Note: the PDK is modified. The flow below ran on ASAP7 with modified .lib files, in which the cells' delays, pin capacitances and power were randomly rescaled. The results are therefore not those of the original ASAP7. The other PDK files (.lef, .gds, wire RC) are unchanged.

**src/rtl/mul_pkg.sv**
```systemverilog
// Shared multiplier types: Booth digit magnitudes, recoder window, encoder FSM states.
package mul_pkg;

  localparam int WIDTH = 8;

  typedef enum logic [3:0] {
    PP_0  = 4'd0,
    PP_A  = 4'd1,
    PP_2A = 4'd2,
    PP_3A = 4'd3,
    PP_4A = 4'd4,
    PP_5A = 4'd5,
    PP_6A = 4'd6,
    PP_7A = 4'd7,
    PP_8A = 4'd8
  } booth_sel_t;

  typedef logic [4:0] booth_win_t;

  typedef enum logic {ENC_IDLE, ENC_EMIT} enc_state_t;

  // Signed operands need no extra top digit; unsigned ones need one to absorb the top carry.
  function automatic int booth_nd(input int w, input logic sgn);
    return sgn ? (w + 3) / 4 : w / 4 + 1;
  endfunction

endpackage

```
**src/rtl/booth_r16_digit.sv**
```systemverilog
// Radix-16 Booth digit decode of one 5-bit window {b3,b2,b1,b0,b(-1)}.
module booth_r16_digit
  import mul_pkg::*;
(
  input  booth_win_t win,
  output booth_sel_t booth_sel,
  output logic       neg_value
);

  logic signed [5:0] val;
  logic        [3:0] mag;

  // -8*b3 + 4*b2 + 2*b1 + b0 is win[4:1] read as signed; b(-1) adds on top.
  assign val       = $signed({{2{win[4]}}, win[4:1]}) + $signed({5'b0, win[0]});
  assign neg_value = val[5];
  assign mag       = neg_value ? 4'(-val) : val[3:0];
  assign booth_sel = booth_sel_t'(mag);

endmodule

```
**src/rtl/booth_r16_seq_enc.sv**
```systemverilog
// Sequential radix-16 Booth recoder: one operand in, its digits out LSB-first, one per handshake.
module booth_r16_seq_enc
  import mul_pkg::*;
#(
  parameter int W = WIDTH
) (
  input  logic                                   clk,
  input  logic                                   rst,
  input  logic                                   flush,
  input  logic                                   in_valid,
  output logic                                   in_ready,
  input  logic [W-1:0]                           multiplier_in,
  input  logic                                   signed_in,
  output logic                                   out_valid,
  input  logic                                   out_ready,
  output booth_sel_t                             booth_sel,
  output logic                                   neg_value,
  output logic [$clog2(booth_nd(W, 1'b0)+1)-1:0] digit_idx,
  output logic                                   last
);

  localparam int NDMAX = booth_nd(W, 1'b0);
  localparam int SRW   = 4 * NDMAX + 1;
  localparam int EXTW  = SRW - W - 1;
  localparam int DW    = $clog2(NDMAX + 1);
  localparam logic [DW-1:0] ND_U = DW'(booth_nd(W, 1'b0));
  localparam logic [DW-1:0] ND_S = DW'(booth_nd(W, 1'b1));

  enc_state_t     state, state_n;
  logic [SRW-1:0] sr, sr_n, load_sr;
  logic [DW-1:0]  idx_n, ndig_q, ndig_n;
  logic           hs, load;
  booth_sel_t     dec_sel;
  logic           dec_neg;

  booth_r16_digit u_digit (
    .win       (sr[4:0]),
    .booth_sel (dec_sel),
    .neg_value (dec_neg)
  );

  assign out_valid = (state == ENC_EMIT);
  assign last      = out_valid && (digit_idx == ndig_q - 1'b1);
  assign hs        = out_valid && out_ready;
  assign in_ready  = (state == ENC_IDLE) || (hs && last);
  assign load      = in_ready && in_valid && !flush;
  assign load_sr   = {{EXTW{signed_in & multiplier_in[W-1]}}, multiplier_in, 1'b0};

  // Gate the decode so an idle encoder presents a canonical zero digit.
  assign booth_sel = out_valid ? dec_sel : PP_0;
  assign neg_value = out_valid & dec_neg;

  always_comb begin
    state_n = state;
    sr_n    = sr;
    idx_n   = digit_idx;
    ndig_n  = ndig_q;
    if (flush) begin
      state_n = ENC_IDLE;
      idx_n   = '0;
    end else if (load) begin
      // Also covers the last-digit cycle: next operand follows with no bubble.
      state_n = ENC_EMIT;
      sr_n    = load_sr;
      idx_n   = '0;
      ndig_n  = signed_in ? ND_S : ND_U;
    end else if (hs) begin
      if (last) begin
        state_n = ENC_IDLE;
        idx_n   = '0;
      end else begin
        sr_n  = {{4{sr[SRW-1]}}, sr[SRW-1:4]};
        idx_n = digit_idx + 1'b1;
      end
    end
  end

  always_ff @(posedge clk or posedge rst) begin
    if (rst) begin
      state     <= ENC_IDLE;
      sr        <= '0;
      digit_idx <= '0;
      ndig_q    <= '0;
    end else begin
      state     <= state_n;
      sr        <= sr_n;
      digit_idx <= idx_n;
      ndig_q    <= ndig_n;
    end
  end

endmodule

```
**config.mk**
```make
export PLATFORM = asap7
export DESIGN_NAME = booth_r16_seq_enc
export DESIGN_NICKNAME = d
export VERILOG_FILES = /design/src/rtl/mul_pkg.sv /design/src/rtl/booth_r16_digit.sv /design/src/rtl/booth_r16_seq_enc.sv
export SDC_FILE = /design/constraint.sdc
export NUM_CORES = 1
export LEC_CHECK = 0
export BC_NLDM_LIB_FILES = /design/modified/asap7sc7p5t_AO_RVT_FF_nldm_211120.lib /design/modified/asap7sc7p5t_INVBUF_RVT_FF_nldm_220122.lib /design/modified/asap7sc7p5t_OA_RVT_FF_nldm_211120.lib /design/modified/asap7sc7p5t_SIMPLE_RVT_FF_nldm_211120.lib /design/modified/asap7sc7p5t_SEQ_RVT_FF_nldm_220123.lib
export BUFFER_PORTS_ARGS = -buffer_cell BUFx2_ASAP7_75t_R
export CAP_MARGIN = 20
export CORE_MARGIN = 0.5
export CORE_UTILIZATION = 30
export CORNER = BC
export CTS_BUF_LIST = BUFx2_ASAP7_75t_R
export DETAILED_ROUTE_END_ITERATION = 12
export PLACE_DENSITY = 0.6
export SLEW_MARGIN = 0
export SYNTH_ARGS = -nofsm -noshare
export SYNTH_HDL_FRONTEND = slang
export SYNTH_HIERARCHICAL = 1
export SYNTH_MINIMUM_KEEP_SIZE = 0
export SYNTH_SLANG_ARGS = --single-unit
```
**constraint.sdc**
```tcl
# times in ps, capacitances in fF
create_clock -name clk -period 423 [get_ports clk]
set_input_delay 42.3 -clock clk [delete_from_list [all_inputs] [get_ports clk]]
set_output_delay 42.3 -clock clk [all_outputs]
set_load 2 [all_outputs]
```
**asap7_excerpts/config.mk**
```make
# From asap7/config.mk (excerpt)
# A value set with ?= is a default, which the design's own settings replace.
export DONT_USE_CELLS          = *x1p*_ASAP7* *xp*_ASAP7*
export DONT_USE_CELLS          += SDF* ICG*
export IO_PLACER_H             ?= M4
export IO_PLACER_V             ?= M5
export PLACE_DENSITY ?= 0.60
export MIN_ROUTING_LAYER       ?= M2
export MIN_CLK_ROUTING_LAYER   ?= M4
export MAX_ROUTING_LAYER       ?= M7
```
**asap7_excerpts/tech.lef**
```lef
# From asap7/lef/asap7_tech_1x_201209.lef (excerpt)
LAYER M2
  TYPE ROUTING ;
  DIRECTION HORIZONTAL ;
  WIDTH 0.018 ;
  PITCH 0.045 0.036 ;
END M2
LAYER M3
  TYPE ROUTING ;
  DIRECTION VERTICAL ;
  PITCH 0.036 ;
  WIDTH 0.018 ;
END M3
LAYER M4
  TYPE ROUTING ;
  DIRECTION HORIZONTAL ;
  PITCH 0.048 ;
  WIDTH 0.024 ;
END M4
LAYER M5
  TYPE ROUTING ;
  DIRECTION VERTICAL ;
  PITCH 0.048 ;
  WIDTH 0.024 ;
END M5
LAYER M6
  TYPE ROUTING ;
  DIRECTION HORIZONTAL ;
  PITCH 0.064 ;
  WIDTH 0.032 ;
END M6
LAYER M7
  TYPE ROUTING ;
  DIRECTION VERTICAL ;
  PITCH 0.064 ;
  WIDTH 0.032 ;
  TYPE ROUTING ;
  DIRECTION VERTICAL ;
END M7
# From asap7/lef/asap7sc7p5t_28_R_1x_220121a.lef (excerpt)
SITE asap7sc7p5t
  CLASS CORE ;
  SIZE 0.054 BY 0.270 ;
END asap7sc7p5t
```
**asap7_excerpts/setRC.tcl**
```tcl
# From asap7/setRC.tcl (excerpt)
# Resistance in kohm and capacitance in fF, per um of wire. Final timing uses extracted values instead.
set_layer_rc -layer M2 -resistance 4.62311E-02 -capacitance 1.84542E-01
set_layer_rc -layer M3 -resistance 3.63251E-02 -capacitance 1.53955E-01
set_layer_rc -layer M4 -resistance 2.03083E-02 -capacitance 1.89434E-01
set_layer_rc -layer M5 -resistance 1.93005E-02 -capacitance 1.71593E-01
set_layer_rc -layer M6 -resistance 1.18619E-02 -capacitance 1.76146E-01
set_layer_rc -layer M7 -resistance 1.25311E-02 -capacitance 1.47030E-01
set_wire_rc -signal -resistance 3.23151E-02 -capacitance 1.73323E-01
set_wire_rc -clock -resistance 5.13971E-02 -capacitance 1.44549E-01
```
**asap7_excerpts/modified/cells.lib**
```liberty
/* modified .lib (not the original values) */
/* An excerpt, not the whole library; the values are the modified ones that the flow read. Cells:
   for some kinds of gate, the type with the most instances after synthesis. It also covers part of
   the worst setup path after layout. Delay tables are given for some arcs of that path, cut to the
   rows and columns near its slews and loads. Of an arc's conditions, only those that set its delay
   on the path are kept. The other tables are samples, cut to their first index points. Units and
   nominal conditions, the same in each file, are given once. Other cells, attributes and tables are
   omitted. */
/* /design/modified/asap7sc7p5t_AO_RVT_FF_nldm_211120.lib (modified) */
library (asap7sc7p5t_AO_RVT_FF_nldm_211120) {
  delay_model : table_lookup;
  capacitive_load_unit (1,ff);
  leakage_power_unit : "1pW";
  time_unit : "1ps";
  voltage_unit : "1V";
  input_threshold_pct_fall : 50;
  input_threshold_pct_rise : 50;
  nom_voltage : 0.77;
  output_threshold_pct_fall : 50;
  output_threshold_pct_rise : 50;
  slew_lower_threshold_pct_fall : 10;
  slew_lower_threshold_pct_rise : 10;
  slew_upper_threshold_pct_fall : 90;
  slew_upper_threshold_pct_rise : 90;
  lu_table_template (delay_template_7x7_x1) {
    variable_1 : input_net_transition;
    variable_2 : total_output_net_capacitance;
  }
  power_lut_template (power_template_7x7_x1) {
    variable_1 : input_transition_time;
    variable_2 : total_output_net_capacitance;
  }
  cell (AO221x2_ASAP7_75t_R) {
    area : 0.16038;
    leakage_power () {
      value : 126.454;
    }
    pin (Y) {
      direction : output;
      function : "(A1 * A2) + (B1 * B2) + (C)";
      internal_power () {
        related_pin : "C";
        when : "(!A1 * !A2 * !B1 * !B2)";
        rise_power (power_template_7x7_x1) {
          index_1 ("5, 10");
          index_2 ("1.44, 2.88, 5.76");
          values ( \
            "0.147144, 0.152761, 0.159771", \
            "0.14415, 0.149244, 0.156299" \
          );
        }
      }
    }
    pin (A1) {
      direction : input;
      capacitance : 0.597296;
      rise_capacitance : 0.589032;
      fall_capacitance : 0.597296;
    }
    pin (A2) {
      direction : input;
      capacitance : 0.557949;
      rise_capacitance : 0.55556;
      fall_capacitance : 0.557949;
    }
    pin (B1) {
      direction : input;
      capacitance : 0.650517;
      rise_capacitance : 0.650417;
      fall_capacitance : 0.650517;
    }
    pin (B2) {
      direction : input;
      capacitance : 0.612329;
      rise_capacitance : 0.612329;
      fall_capacitance : 0.606983;
    }
    pin (C) {
      direction : input;
      capacitance : 0.608758;
      rise_capacitance : 0.60044;
      fall_capacitance : 0.608758;
    }
  }
  cell (AOI21x1_ASAP7_75t_R) {
    area : 0.11664;
    pin (Y) {
      direction : output;
      function : "(!A1 * !B) + (!A2 * !B)";
      timing () {
        related_pin : "A2";
        timing_sense : negative_unate;
        timing_type : combinational;
        cell_rise (delay_template_7x7_x1) {
          index_1 ("5, 10, 20, 40");
          index_2 ("1.44, 2.88");
          values ( \
            "9.81546, 13.6647", \
            "11.0893, 14.9352", \
            "13.2757, 17.4334", \
            "16.4617, 21.2997" \
          );
        }
      }
    }
    pin (A1) {
      direction : input;
      capacitance : 1.41336;
      rise_capacitance : 1.39454;
      fall_capacitance : 1.41336;
    }
    pin (A2) {
      direction : input;
      capacitance : 1.24234;
      rise_capacitance : 1.24128;
      fall_capacitance : 1.24234;
    }
    pin (B) {
      direction : input;
      capacitance : 1.41545;
      rise_capacitance : 1.41545;
      fall_capacitance : 1.41261;
    }
  }
}
/* /design/modified/asap7sc7p5t_INVBUF_RVT_FF_nldm_220122.lib (modified) */
library (asap7sc7p5t_INVBUF_RVT_FF_nldm_211120) {
  lu_table_template (delay_template_7x7_x1) {
    variable_1 : input_net_transition;
    variable_2 : total_output_net_capacitance;
  }
  cell (BUFx2_ASAP7_75t_R) {
    area : 0.0729;
    pin (Y) {
      direction : output;
      function : "A";
      timing () {
        related_pin : "A";
        timing_sense : positive_unate;
        timing_type : combinational;
        cell_rise (delay_template_7x7_x1) {
          index_1 ("5, 10, 20");
          index_2 ("1.44, 2.88");
          values ( \
            "13.8596, 16.3575", \
            "15.525, 18.0165", \
            "18.4763, 20.9522" \
          );
        }
      }
    }
    pin (A) {
      direction : input;
      capacitance : 0.68668;
      rise_capacitance : 0.68668;
      fall_capacitance : 0.68628;
    }
  }
  cell (BUFx6f_ASAP7_75t_R) {
    area : 0.1458;
    leakage_power () {
      value : 232.228;
    }
    pin (Y) {
      direction : output;
      function : "A";
    }
    pin (A) {
      direction : input;
      capacitance : 1.58646;
      rise_capacitance : 1.58646;
      fall_capacitance : 1.58225;
    }
  }
  cell (INVx1_ASAP7_75t_R) {
    area : 0.04374;
    leakage_power () {
      value : 44.6842;
    }
    pin (Y) {
      direction : output;
      function : "!A";
      timing () {
        related_pin : "A";
        timing_sense : negative_unate;
        timing_type : combinational;
        cell_rise (delay_template_7x7_x1) {
          index_1 ("5, 10");
          index_2 ("0.72, 1.44");
          values ( \
            "3.65512, 5.04493", \
            "4.69528, 6.22841" \
          );
        }
      }
    }
    pin (A) {
      direction : input;
      capacitance : 0.758925;
      rise_capacitance : 0.758883;
      fall_capacitance : 0.758925;
    }
  }
}
/* /design/modified/asap7sc7p5t_OA_RVT_FF_nldm_211120.lib (modified) */
library (asap7sc7p5t_OA_RVT_FF_nldm_211120) {
  lu_table_template (delay_template_7x7_x1) {
    variable_1 : input_net_transition;
    variable_2 : total_output_net_capacitance;
  }
  cell (OAI21x1_ASAP7_75t_R) {
    area : 0.11664;
    leakage_power () {
      value : 93.4061;
    }
    pin (Y) {
      direction : output;
      function : "(!A1 * !A2) + (!B)";
      timing () {
        related_pin : "A1";
        timing_sense : negative_unate;
        timing_type : combinational;
        cell_rise (delay_template_7x7_x1) {
          index_1 ("5, 10");
          index_2 ("0.72, 1.44");
          values ( \
            "7.6241, 9.54004", \
            "9.12952, 11.0154" \
          );
        }
      }
    }
    pin (A1) {
      direction : input;
      capacitance : 1.49944;
      rise_capacitance : 1.49944;
      fall_capacitance : 1.48215;
    }
    pin (A2) {
      direction : input;
      capacitance : 1.30549;
      rise_capacitance : 1.30391;
      fall_capacitance : 1.30549;
    }
    pin (B) {
      direction : input;
      capacitance : 1.66846;
      rise_capacitance : 1.66771;
      fall_capacitance : 1.66846;
    }
  }
}
/* /design/modified/asap7sc7p5t_SIMPLE_RVT_FF_nldm_211120.lib (modified) */
library (asap7sc7p5t_SIMPLE_RVT_FF_nldm_250407) {
  lu_table_template (delay_template_7x7) {
    variable_1 : input_net_transition;
    variable_2 : total_output_net_capacitance;
  }
  power_lut_template (power_template_7x7) {
    variable_1 : input_transition_time;
    variable_2 : total_output_net_capacitance;
  }
  cell (AND2x2_ASAP7_75t_R) {
    area : 0.08748;
    cell_leakage_power : 118.806;
    leakage_power () {
      value : 118.806;
    }
    pin (Y) {
      direction : output;
      function : "(A * B)";
      timing () {
        related_pin : "A";
        timing_sense : positive_unate;
        timing_type : combinational;
        cell_rise (delay_template_7x7) {
          index_1 ("5, 10");
          index_2 ("1.44, 2.88, 5.76");
          values ( \
            "14.3666, 16.8266, 21.0701", \
            "15.3255, 17.7832, 22.0211" \
          );
        }
      }
      internal_power () {
        related_pin : "B";
        rise_power (power_template_7x7) {
          index_1 ("5, 10, 20");
          index_2 ("1.44, 2.88");
          values ( \
            "0.363809, 0.375958", \
            "0.358307, 0.368927", \
            "0.351384, 0.357953" \
          );
        }
      }
    }
    pin (A) {
      direction : input;
      capacitance : 0.689943;
      rise_capacitance : 0.689943;
      fall_capacitance : 0.676168;
    }
    pin (B) {
      direction : input;
      capacitance : 0.703953;
      rise_capacitance : 0.70289;
      fall_capacitance : 0.703953;
    }
  }
  cell (MAJx2_ASAP7_75t_R) {
    area : 0.13122;
    cell_leakage_power : 105.906;
    leakage_power () {
      value : 105.906;
    }
    pin (Y) {
      direction : output;
      function : "(A * B) + (A * C) + (B * C)";
      timing () {
        related_pin : "A";
        timing_sense : positive_unate;
        timing_type : combinational;
        cell_rise (delay_template_7x7) {
          index_1 ("5, 10, 20");
          index_2 ("1.44, 2.88, 5.76");
          values ( \
            "15.9085, 18.3698, 22.5803", \
            "17.2911, 19.7486, 23.9488", \
            "20.0262, 22.4763, 26.6668" \
          );
        }
      }
    }
    pin (A) {
      direction : input;
      capacitance : 0.844914;
      rise_capacitance : 0.844914;
      fall_capacitance : 0.844522;
    }
    pin (B) {
      direction : input;
      capacitance : 1.6009;
      rise_capacitance : 1.58675;
      fall_capacitance : 1.6009;
    }
    pin (C) {
      direction : input;
      capacitance : 1.37864;
      rise_capacitance : 1.37537;
      fall_capacitance : 1.37864;
    }
  }
  cell (NAND3x1_ASAP7_75t_R) {
    area : 0.16038;
    cell_leakage_power : 144.095;
    leakage_power () {
      value : 144.095;
    }
    pin (Y) {
      direction : output;
      function : "(!A) + (!B) + (!C)";
      timing () {
        related_pin : "A";
        timing_sense : negative_unate;
        timing_type : combinational;
        cell_rise (delay_template_7x7) {
          index_1 ("5, 10");
          index_2 ("0.72, 1.44");
          values ( \
            "5.4898, 7.15079", \
            "6.72132, 8.34241" \
          );
        }
      }
    }
    pin (A) {
      direction : input;
      capacitance : 1.23599;
      rise_capacitance : 1.23215;
      fall_capacitance : 1.23599;
    }
    pin (B) {
      direction : input;
      capacitance : 1.20231;
      rise_capacitance : 1.20231;
      fall_capacitance : 1.16326;
    }
    pin (C) {
      direction : input;
      capacitance : 1.16007;
      rise_capacitance : 1.16007;
      fall_capacitance : 1.11683;
    }
  }
  cell (NOR2x1_ASAP7_75t_R) {
    area : 0.08748;
    cell_leakage_power : 64.2221;
    leakage_power () {
      value : 64.2221;
    }
    pin (Y) {
      direction : output;
      function : "(!A * !B)";
      timing () {
        related_pin : "A";
        timing_sense : negative_unate;
        timing_type : combinational;
        cell_rise (delay_template_7x7) {
          index_1 ("5, 10");
          index_2 ("0.72, 1.44, 2.88");
          values ( \
            "4.39324, 5.61638, 8.0087", \
            "5.18236, 6.44454, 8.84883" \
          );
        }
      }
    }
    pin (A) {
      direction : input;
      capacitance : 0.99139;
      rise_capacitance : 0.958003;
      fall_capacitance : 0.99139;
    }
    pin (B) {
      direction : input;
      capacitance : 1.00481;
      rise_capacitance : 1.00481;
      fall_capacitance : 1.00303;
    }
  }
  cell (OR2x2_ASAP7_75t_R) {
    area : 0.08748;
    pin (Y) {
      direction : output;
      function : "(A) + (B)";
      timing () {
        related_pin : "B";
        timing_sense : positive_unate;
        timing_type : combinational;
        cell_rise (delay_template_7x7) {
          index_1 ("20, 40, 80");
          index_2 ("1.44, 2.88");
          values ( \
            "17.2847, 19.5573", \
            "21.0327, 23.3666", \
            "25.9671, 28.4115" \
          );
        }
      }
    }
    pin (A) {
      direction : input;
      capacitance : 0.614307;
      rise_capacitance : 0.600817;
      fall_capacitance : 0.614307;
    }
    pin (B) {
      direction : input;
      capacitance : 0.612085;
      rise_capacitance : 0.612085;
      fall_capacitance : 0.611474;
    }
  }
  cell (OR3x4_ASAP7_75t_R) {
    area : 0.13122;
    cell_leakage_power : 163.673;
    leakage_power () {
      value : 163.673;
    }
    pin (Y) {
      direction : output;
      function : "(A) + (B) + (C)";
      timing () {
        related_pin : "C";
        timing_sense : positive_unate;
        timing_type : combinational;
        cell_fall (delay_template_7x7) {
          index_1 ("10, 20");
          index_2 ("5.76, 11.52");
          values ( \
            "37.3374, 42.6146", \
            "38.9691, 44.243" \
          );
        }
      }
    }
    pin (A) {
      direction : input;
      capacitance : 0.700258;
      rise_capacitance : 0.700258;
      fall_capacitance : 0.699282;
    }
    pin (B) {
      direction : input;
      capacitance : 0.656242;
      rise_capacitance : 0.643425;
      fall_capacitance : 0.656242;
    }
    pin (C) {
      direction : input;
      capacitance : 0.687233;
      rise_capacitance : 0.673742;
      fall_capacitance : 0.687233;
    }
  }
  cell (TIEHIx1_ASAP7_75t_R) {
    area : 0.04374;
    cell_leakage_power : 1.1416;
    leakage_power () {
      value : 1.1416;
    }
    pin (H) {
      direction : output;
      function : "1";
    }
  }
  cell (XOR2x1_ASAP7_75t_R) {
    area : 0.17496;
    cell_leakage_power : 167.954;
    leakage_power () {
      value : 167.954;
    }
    pin (Y) {
      direction : output;
      function : "(A * !B) + (!A * B)";
      timing () {
        related_pin : "B";
        timing_sense : positive_unate;
        timing_type : combinational;
        when : "!A";
        cell_fall (delay_template_7x7) {
          index_1 ("20, 40");
          index_2 ("1.44, 2.88");
          values ( \
            "18.4111, 20.4232", \
            "22.4948, 24.5795" \
          );
        }
      }
    }
    pin (A) {
      direction : input;
      capacitance : 1.61543;
      rise_capacitance : 1.61543;
      fall_capacitance : 1.60331;
    }
    pin (B) {
      direction : input;
      capacitance : 1.61207;
      rise_capacitance : 1.61207;
      fall_capacitance : 1.55374;
    }
  }
}
/* /design/modified/asap7sc7p5t_SEQ_RVT_FF_nldm_220123.lib (modified) */
library (asap7sc7p5t_SEQ_RVT_FF_nldm_220123) {
  lu_table_template (delay_template_7x7) {
    variable_1 : input_net_transition;
    variable_2 : total_output_net_capacitance;
  }
  power_lut_template (passive_power_template_7x1) {
    variable_1 : input_transition_time;
  }
  cell (DFFASRHQNx1_ASAP7_75t_R) {
    area : 0.37908;
    leakage_power () {
      value : 226.898;
    }
    pin (QN) {
      direction : output;
      function : "IQN";
      timing () {
        related_pin : "CLK";
        timing_sense : non_unate;
        timing_type : rising_edge;
        cell_fall (delay_template_7x7) {
          index_1 ("20, 40");
          index_2 ("2.88, 5.76");
          values ( \
            "33.2144, 39.4745", \
            "35.9039, 42.169" \
          );
        }
      }
    }
    pin (CLK) {
      direction : input;
      capacitance : 0.538373;
      rise_capacitance : 0.538373;
      fall_capacitance : 0.538165;
      internal_power () {
        when : "(!D * !RESETN * !SETN * !QN)";
        rise_power (passive_power_template_7x1) {
          index_1 ("5, 10");
          values ( \
            "0.3345, 0.32966" \
          );
        }
      }
    }
    pin (D) {
      direction : input;
      capacitance : 0.667069;
      rise_capacitance : 0.667069;
      fall_capacitance : 0.663947;
    }
    pin (RESETN) {
      direction : input;
      capacitance : 0.859113;
      rise_capacitance : 0.859113;
      fall_capacitance : 0.856324;
    }
    pin (SETN) {
      direction : input;
      capacitance : 1.24597;
      rise_capacitance : 1.24346;
      fall_capacitance : 1.24597;
    }
    ff (IQN,IQNN) {
      clear : "!SETN";
      clocked_on : "CLK";
      next_state : "!D";
      preset : "!RESETN";
    }
  }
}
```
Results with the modified .lib:
== Word-level counts from Yosys, hierarchy flattened ==
Cells that the tools add are included.
Widths: inputs -> output; s select.
Cells by class
  divide/modulo/power cells: 0
  multiplexer cells: 14
  bitwise gates (word level): 4
  multipliers: 0
  $lt $le $gt $ge: 0
  eq/ne operators: 2
  $add $sub $neg: 4
  reductions and logical operators: 13
  shift operators: 0
Operator list (number)
  $mux 12: 2
  $mux 13: 1
  $mux 2: 4
  $mux 4: 2
  $reduce_bool 3->1: 2
  $add 4x2->5: 1
  $logic_and 1x1->1: 5
  $mux 1: 5
  $neg 4->4: 1
  $reduce_and 2->1: 2
  $reduce_and 3->1: 1
  $add 2x1->2 const B: 1
  $and 1x1->1: 2
  $eq 2x2->1: 1
  $ne 2x1->1 const B: 1
  $not 1->1: 2
  $reduce_bool 2->1: 1
  $sub 2x1->2 const B: 1
  $logic_not 1->1: 1
  $logic_or 1x1->1: 1
Storage, ports and cells
  latch bits: 0
  input port bits: 14
  memory bits (writable): 0
  memories: 0
  logic and storage cells: 42
  register bits: 18
  memory bits (read-only): 0

== Logic depth before layout (Yosys ltp) ==
  depth in word-level cells: 9
  mapped depth: 6
  depth with buffers taken out: 5

== Cells and area by module ==
The synthesis kept the hierarchy.
Modules (own cells, without submodules)
  booth_r16_seq_enc: area each 13.851 µm², cells an instance 93, times used 1
  booth_r16_digit: area each 1.458 µm², cells an instance 13, times used 1

== Worst setup path before layout ==
OpenSTA, ideal clock, no wires.
  kind: register to output
  start: register digit_idx[1]
  end: output port in_ready
  setup slack: 246.4 ps
  cell stages (with the launch flop): 6
  arrival time: 134.3 ps
  data required time: 380.7 ps
  path through: DFFASRHQNx1 > XOR2x1 > OR3x4 > BUFx6f > AOI21x1 > OR2x2
Between the ends
  cells in the longest elaborated chain, start to end: 4
RTL lines
  start, declared: RTL line booth_r16_seq_enc.sv:18  | output logic [$clog2(booth_nd(W, 1'b0)+1)-1:0] digit_idx,
  start signal, assigned: RTL line booth_r16_seq_enc.sv:87  | digit_idx <= idx_n;
  $eq 2x2->1: RTL line booth_r16_seq_enc.sv:43  | assign last = out_valid && (digit_idx == ndig_q - 1'b1);
  $logic_and 1x1->1: RTL line booth_r16_seq_enc.sv:43
  $logic_and 1x1->1: RTL line booth_r16_seq_enc.sv:45  | assign in_ready = (state == ENC_IDLE) || (hs && last);
  $logic_or 1x1->1: RTL line booth_r16_seq_enc.sv:45
  end, declared: RTL line booth_r16_seq_enc.sv:11  | output logic in_ready,
No other way between the ends.

== Worst setup path in the final report ==
Ends and elaborated chain as after synthesis.

== Cells and area after synthesis, for the excerpt's cell types ==
Cells by type
  DFFASRHQNx1: number 16, area of all instances 6.065 µm²
  INVx1: number 16, area of all instances 0.700 µm²
  AND2x2: number 10, area of all instances 0.875 µm²
  AO221x2: number 5, area of all instances 0.802 µm²
  NOR2x1: number 5, area of all instances 0.437 µm²
  OAI21x1: number 4, area of all instances 0.467 µm²
  AOI21x1: number 3, area of all instances 0.350 µm²
  XOR2x1: number 2, area of all instances 0.350 µm²
  NAND3x1: number 2, area of all instances 0.321 µm²
  BUFx6f: number 2, area of all instances 0.292 µm²
  MAJx2: number 1, area of all instances 0.131 µm²
  OR3x4: number 1, area of all instances 0.131 µm²
  OR2x2: number 1, area of all instances 0.087 µm²
  BUFx2: number 1, area of all instances 0.073 µm²
  TIEHIx1: number 1, area of all instances 0.044 µm²
  types not in the excerpt (19): number 36, area of all instances 4.184 µm²
  all cells: number 106, area of all instances 15.309 µm²

== Slew, load and delay along the final worst setup path ==
Extracted parasitics: loads include the wires, and delays are computed at the effective capacitance, not at the whole load.
Launch
  kind: register to output
  launch clock arrival: 35.2 ps
Arc by arc
  DFFASRHQNx1: timing arc CLK to QN, edge in and out rise to fall, input wire delay 0.0 ps, input transition 22.3 ps, fanout 4, output load 5.68 fF, arc delay 39.0 ps, arrival at the output 74.3 ps
  XOR2x1: timing arc B to Y, edge in and out fall to fall, input wire delay 1.1 ps, input transition 27.6 ps, fanout 2, output load 1.50 fF, arc delay 20.0 ps, arrival at the output 95.4 ps
  OR3x4: timing arc C to Y, edge in and out fall to fall, input wire delay 0.1 ps, input transition 13.7 ps, fanout 7, output load 7.15 fF, arc delay 39.0 ps, arrival at the output 134.6 ps
  AOI21x1: timing arc A2 to Y, edge in and out fall to rise, input wire delay 0.4 ps, input transition 19.7 ps, fanout 2, output load 2.08 fF, arc delay 15.0 ps, arrival at the output 149.9 ps
  OR2x2: timing arc B to Y, edge in and out rise to rise, input wire delay 0.2 ps, input transition 22.6 ps, fanout 2, output load 2.06 fF, arc delay 18.7 ps, arrival at the output 168.8 ps
  BUFx2: timing arc A to Y, edge in and out rise to rise, input wire delay 0.1 ps, input transition 10.2 ps, fanout 1, output load 2.06 fF, arc delay 16.6 ps, arrival at the output 185.5 ps
At the end point
  arrival time: 185.6 ps
  data required time: 380.7 ps
  setup slack: 195.1 ps

Results with the modified .lib:
==> flow_metrics.tcl <==
set metrics [dict create \
    nFillCells 258 \
    critPathCaptureType "output port" \
    fin_worst_skew_ps 2.648 \
    post_drt_wl_per_cell_um 1.321 \
    drt-total-wl_um 259 \
    fin_crit_ps 227.9 \
    sw_frac_of_total_pct 39.60 \
    final_nets 159 \
    internal_power_w 0.00008805 \
    ff2ff_path_depth 5 \
    synthToLayoutAreaGrowth_pct 23.90 \
    rows 26 \
    crit_arrival_ps 186 \
    cts_setup_buffers 0 \
    hold_path_end "ndig_q[1]$_DFFE_PP0P_" \
    ios 24 \
    p_switching_w 0.00005773 \
    drcViolationCount 0 \
    tightest_slew_ps 76.82 \
    start_util_pct 30.83 \
    r2r-end "sr[6]$_DFFE_PP0P_" \
    clkTransAtPathRegs_ps 22 \
    ant_nets 0 \
    cts_hold_buf 0 \
    p_seq_share_pct 44.4 \
    seq_area_frac_synth_pct 39.62 \
    status "completed" \
    grtUsageTotal_pct 5.387 \
    ys_types 34 \
    first_iter_violations 39 \
    die-area_um2 66.31 \
    core_um2 49.66 \
    postCtsResizedCells 0 \
    grt_pass1_vias 1049 \
    dr.pass1.iters 4 \
    power_frac_clock_pct 17.7 \
    whs_path_depth 2 \
    root_buffer "BUFx2" \
    viasPerCell 5.408 \
    critPathMaxFanout 7 \
    syn_area_per_cell_um2 0.1444 \
    grt_max_degree 19 \
    totalPowerFinal_w 0.0001458 \
    overflow 0 \
    cp-startpoint "digit_idx[1]$_DFFE_PP0P_" \
    routabilityCongestion 0.4911 \
    antenna_cells 0 \
    hold_class "in2reg" \
    syn_area_um2 15.31 \
    leakage_nw 9.843 \
    cts_buffers 3 \
    vias 1060 \
    pwr-share-comb_pct 37.9 \
    cap_violations 0 \
    worstHoldStart "flush" \
    grt_pass1_wl_um 452 \
    worstSetupStartpointType "flip-flop" \
    yosys_warnings 33 \
    setup_tns_ps 0 \
    die_w_um 8.143 \
    grt_setup_unrepaired "no" \
    worstSkewPairLatency_ps 36 \
    hold_viol 0 \
    dp_hpwl_um 212.5 \
    port-buffer-count 23 \
    max-vdd-ir-drop_mv 1.354 \
    die_height_um 8.143 \
    drive_gt1_share_pct 40.97 \
    synth_seq_cells 16 \
    clockBufferDepth 2 \
    max_freq_mhz 4387 \
    relSlewSlack_pct 75.99 \
    whs_ps 19.77 \
    synthCells 106 \
    worstPathRequired_ps 381 \
    htree_levels 1 \
    min_period_over_period_pct 53.89 \
    p_per_area_nw_per_um2 7686 \
    r2r_slack_ps 238 \
    path_class "reg2out" \
    slew_violations 0 \
    cts_tree "done" \
    r2r_start "digit_idx[1]$_DFFE_PP0P_" \
    finalSetupViolCount 0 \
    clkSinkCount 16 \
]
through the flow:
stage / std cells / cell area, um^2 / worst slack, ps / util [%]
5_1_grt: 196 / 18.97 / 189.0 / 38.20
6_report: 196 / 18.97 / 195.1 / 38.20
3_3_place_gp: 192 / 18.71 / 235.2 / 37.67
3_5_place_dp: 192 / 18.71 / 232.6 / 37.67
2_1_floorplan: 121 / 15.97 / 246.4 / -
4_1_cts: 196 / 18.97 / 193.6 / 38.20
cell usage after synthesis:
| cell | count | area, um^2 |
|---|---|---|
| TIEHIx1 | 1 | 0.04374 |
| AND4x1 | 3 | 0.3062 |
| OA31x2 | 1 | 0.2187 |
| OR4x1 | 1 | 0.1021 |
| MAJx2 | 1 | 0.1312 |
| OA21x2 | 3 | 0.3062 |
| XOR2x1 | 2 | 0.3499 |
| AND3x2 | 1 | 0.1021 |
| AO21x1 | 4 | 0.3499 |
| AOI211x1 | 4 | 0.6998 |
| BUFx6f | 2 | 0.2916 |
| AOI21x1 | 3 | 0.3499 |
| AO21x2 | 5 | 0.5103 |
| NAND3x1 | 2 | 0.3208 |
| DFFASRHQNx1 | 16 | 6.065 |
| OR3x1 | 1 | 0.08748 |
| OR2x2 | 1 | 0.08748 |
| AND5x1 | 2 | 0.2333 |
| NOR2x1 | 5 | 0.4374 |
| AO22x1 | 1 | 0.1312 |
| XNOR2x1 | 1 | 0.1750 |
| OR3x4 | 1 | 0.1312 |
| NAND2x1 | 1 | 0.08748 |
| AND2x2 | 10 | 0.8748 |
| XOR2x2 | 2 | 0.3208 |
| AO221x2 | 5 | 0.8019 |
| INVx2 | 1 | 0.05832 |
| OA211x2 | 1 | 0.1166 |
| AND4x2 | 1 | 0.1166 |
| BUFx2 | 1 | 0.07290 |
| OAI21x1 | 4 | 0.4666 |
| AND3x1 | 2 | 0.1750 |
| BUFx3 | 1 | 0.08748 |
| INVx1 | 16 | 0.6998 |
logic make-up after synthesis:
family,Yosys count,synth area share (%)
xor gates and xnor gates,5,5.524
adders and majority gates,1,0.8571
and+or+nand+nor,31,20.00
other,1,0.2857
AOI/OAI and AO/OA,31,25.81
buffers and inverters,21,7.905
DFF,16,39.62
area by class of cell:
type / instances / area, um^2 / area share [%]
multi-input cells: 68 / 7.990 / 42.12
flip-flops and latches: 16 / 6.065 / 31.98
repair buffers: 23 / 1.677 / 8.839
well taps: 52 / 1.516 / 7.994
inverters: 17 / 0.7582 / 3.997
tie cells: 16 / 0.6998 / 3.689
clock buffers: 3 / 0.2187 / 1.153
clock inverters: 1 / 0.04374 / 0.2306
power by group through the flow:
| stage | Clock, W | Sequential [W] | Combinational [W] |
|---|---|---|---|
| finish | 0.0000258 | 0.0000647 | 0.0000553 |
| global route | 0.0000281 | 0.0000654 | 0.0000587 |
| CTS | 0.0000268 | 0.0000648 | 0.0000558 |
| detailed placement | 0 | 0.0000663 | 0.0000557 |
| global placement | 0 | 0.0000661 | 0.0000547 |
| floorplan | 0 | 0.0000647 | 0.0000478 |
metal layers:
metal | up-vias | track usage, % | wire length, um
M7 | - | 0 | 0
M3 | 42 | 10.66 | 131
M4 | 18 | 1.492 | 15
M5 | 0 | 2.928 | 13
M1 | 422 | - | -
M2 | 578 | 11.28 | 98
M6 | 0 | 0 | 0
worst max path at each step:
stage	depth (start not counted)	endpoint	slack, ps
after floorplan	5	in_ready	246
after global routing	5	in_ready	189
final	5	in_ready	195
after detailed placement	5	sr[6]$_DFFE_PP0P_	233
after CTS	5	in_ready	194
after global placement	5	sr[6]$_DFFE_PP0P_	235
cells in the final DEF, fill, tap and decap left out, drive strengths merged:
cell type  netlist  layout
AND2            10      10
AND3             3       3
AND4             4       4
AND5             2       2
AO21             9       9
AO22             1       1
AO221            5       5
AOI21            3       3
AOI211           4       4
BUF              4      26
DFFASRHQN       16      16
INV             17      18
MAJ              1       1
NAND2            1       1
NAND3            2       2
NOR2             5       5
OA21             3       3
OA211            1       1
OA31             1       1
OAI21            4       4
OR2              1       1
OR3              2       2
OR4              1       1
TIEHI            1      16
XNOR2            1       1
XOR2             4       4
state kept, by name, summed over array words and instances, names as in the netlist:
register,flops
digit_idx,2
sr,11
out_valid,1
ndig_q,2
worst max-delay path: stages, from the launching register on:
cell,delay (ps)
DFFASRHQNx1,39
XOR2x1,20
OR3x4,39
AOI21x1,15
OR2x2,19
BUFx2,17
Power figures use the tool's default switching activity.
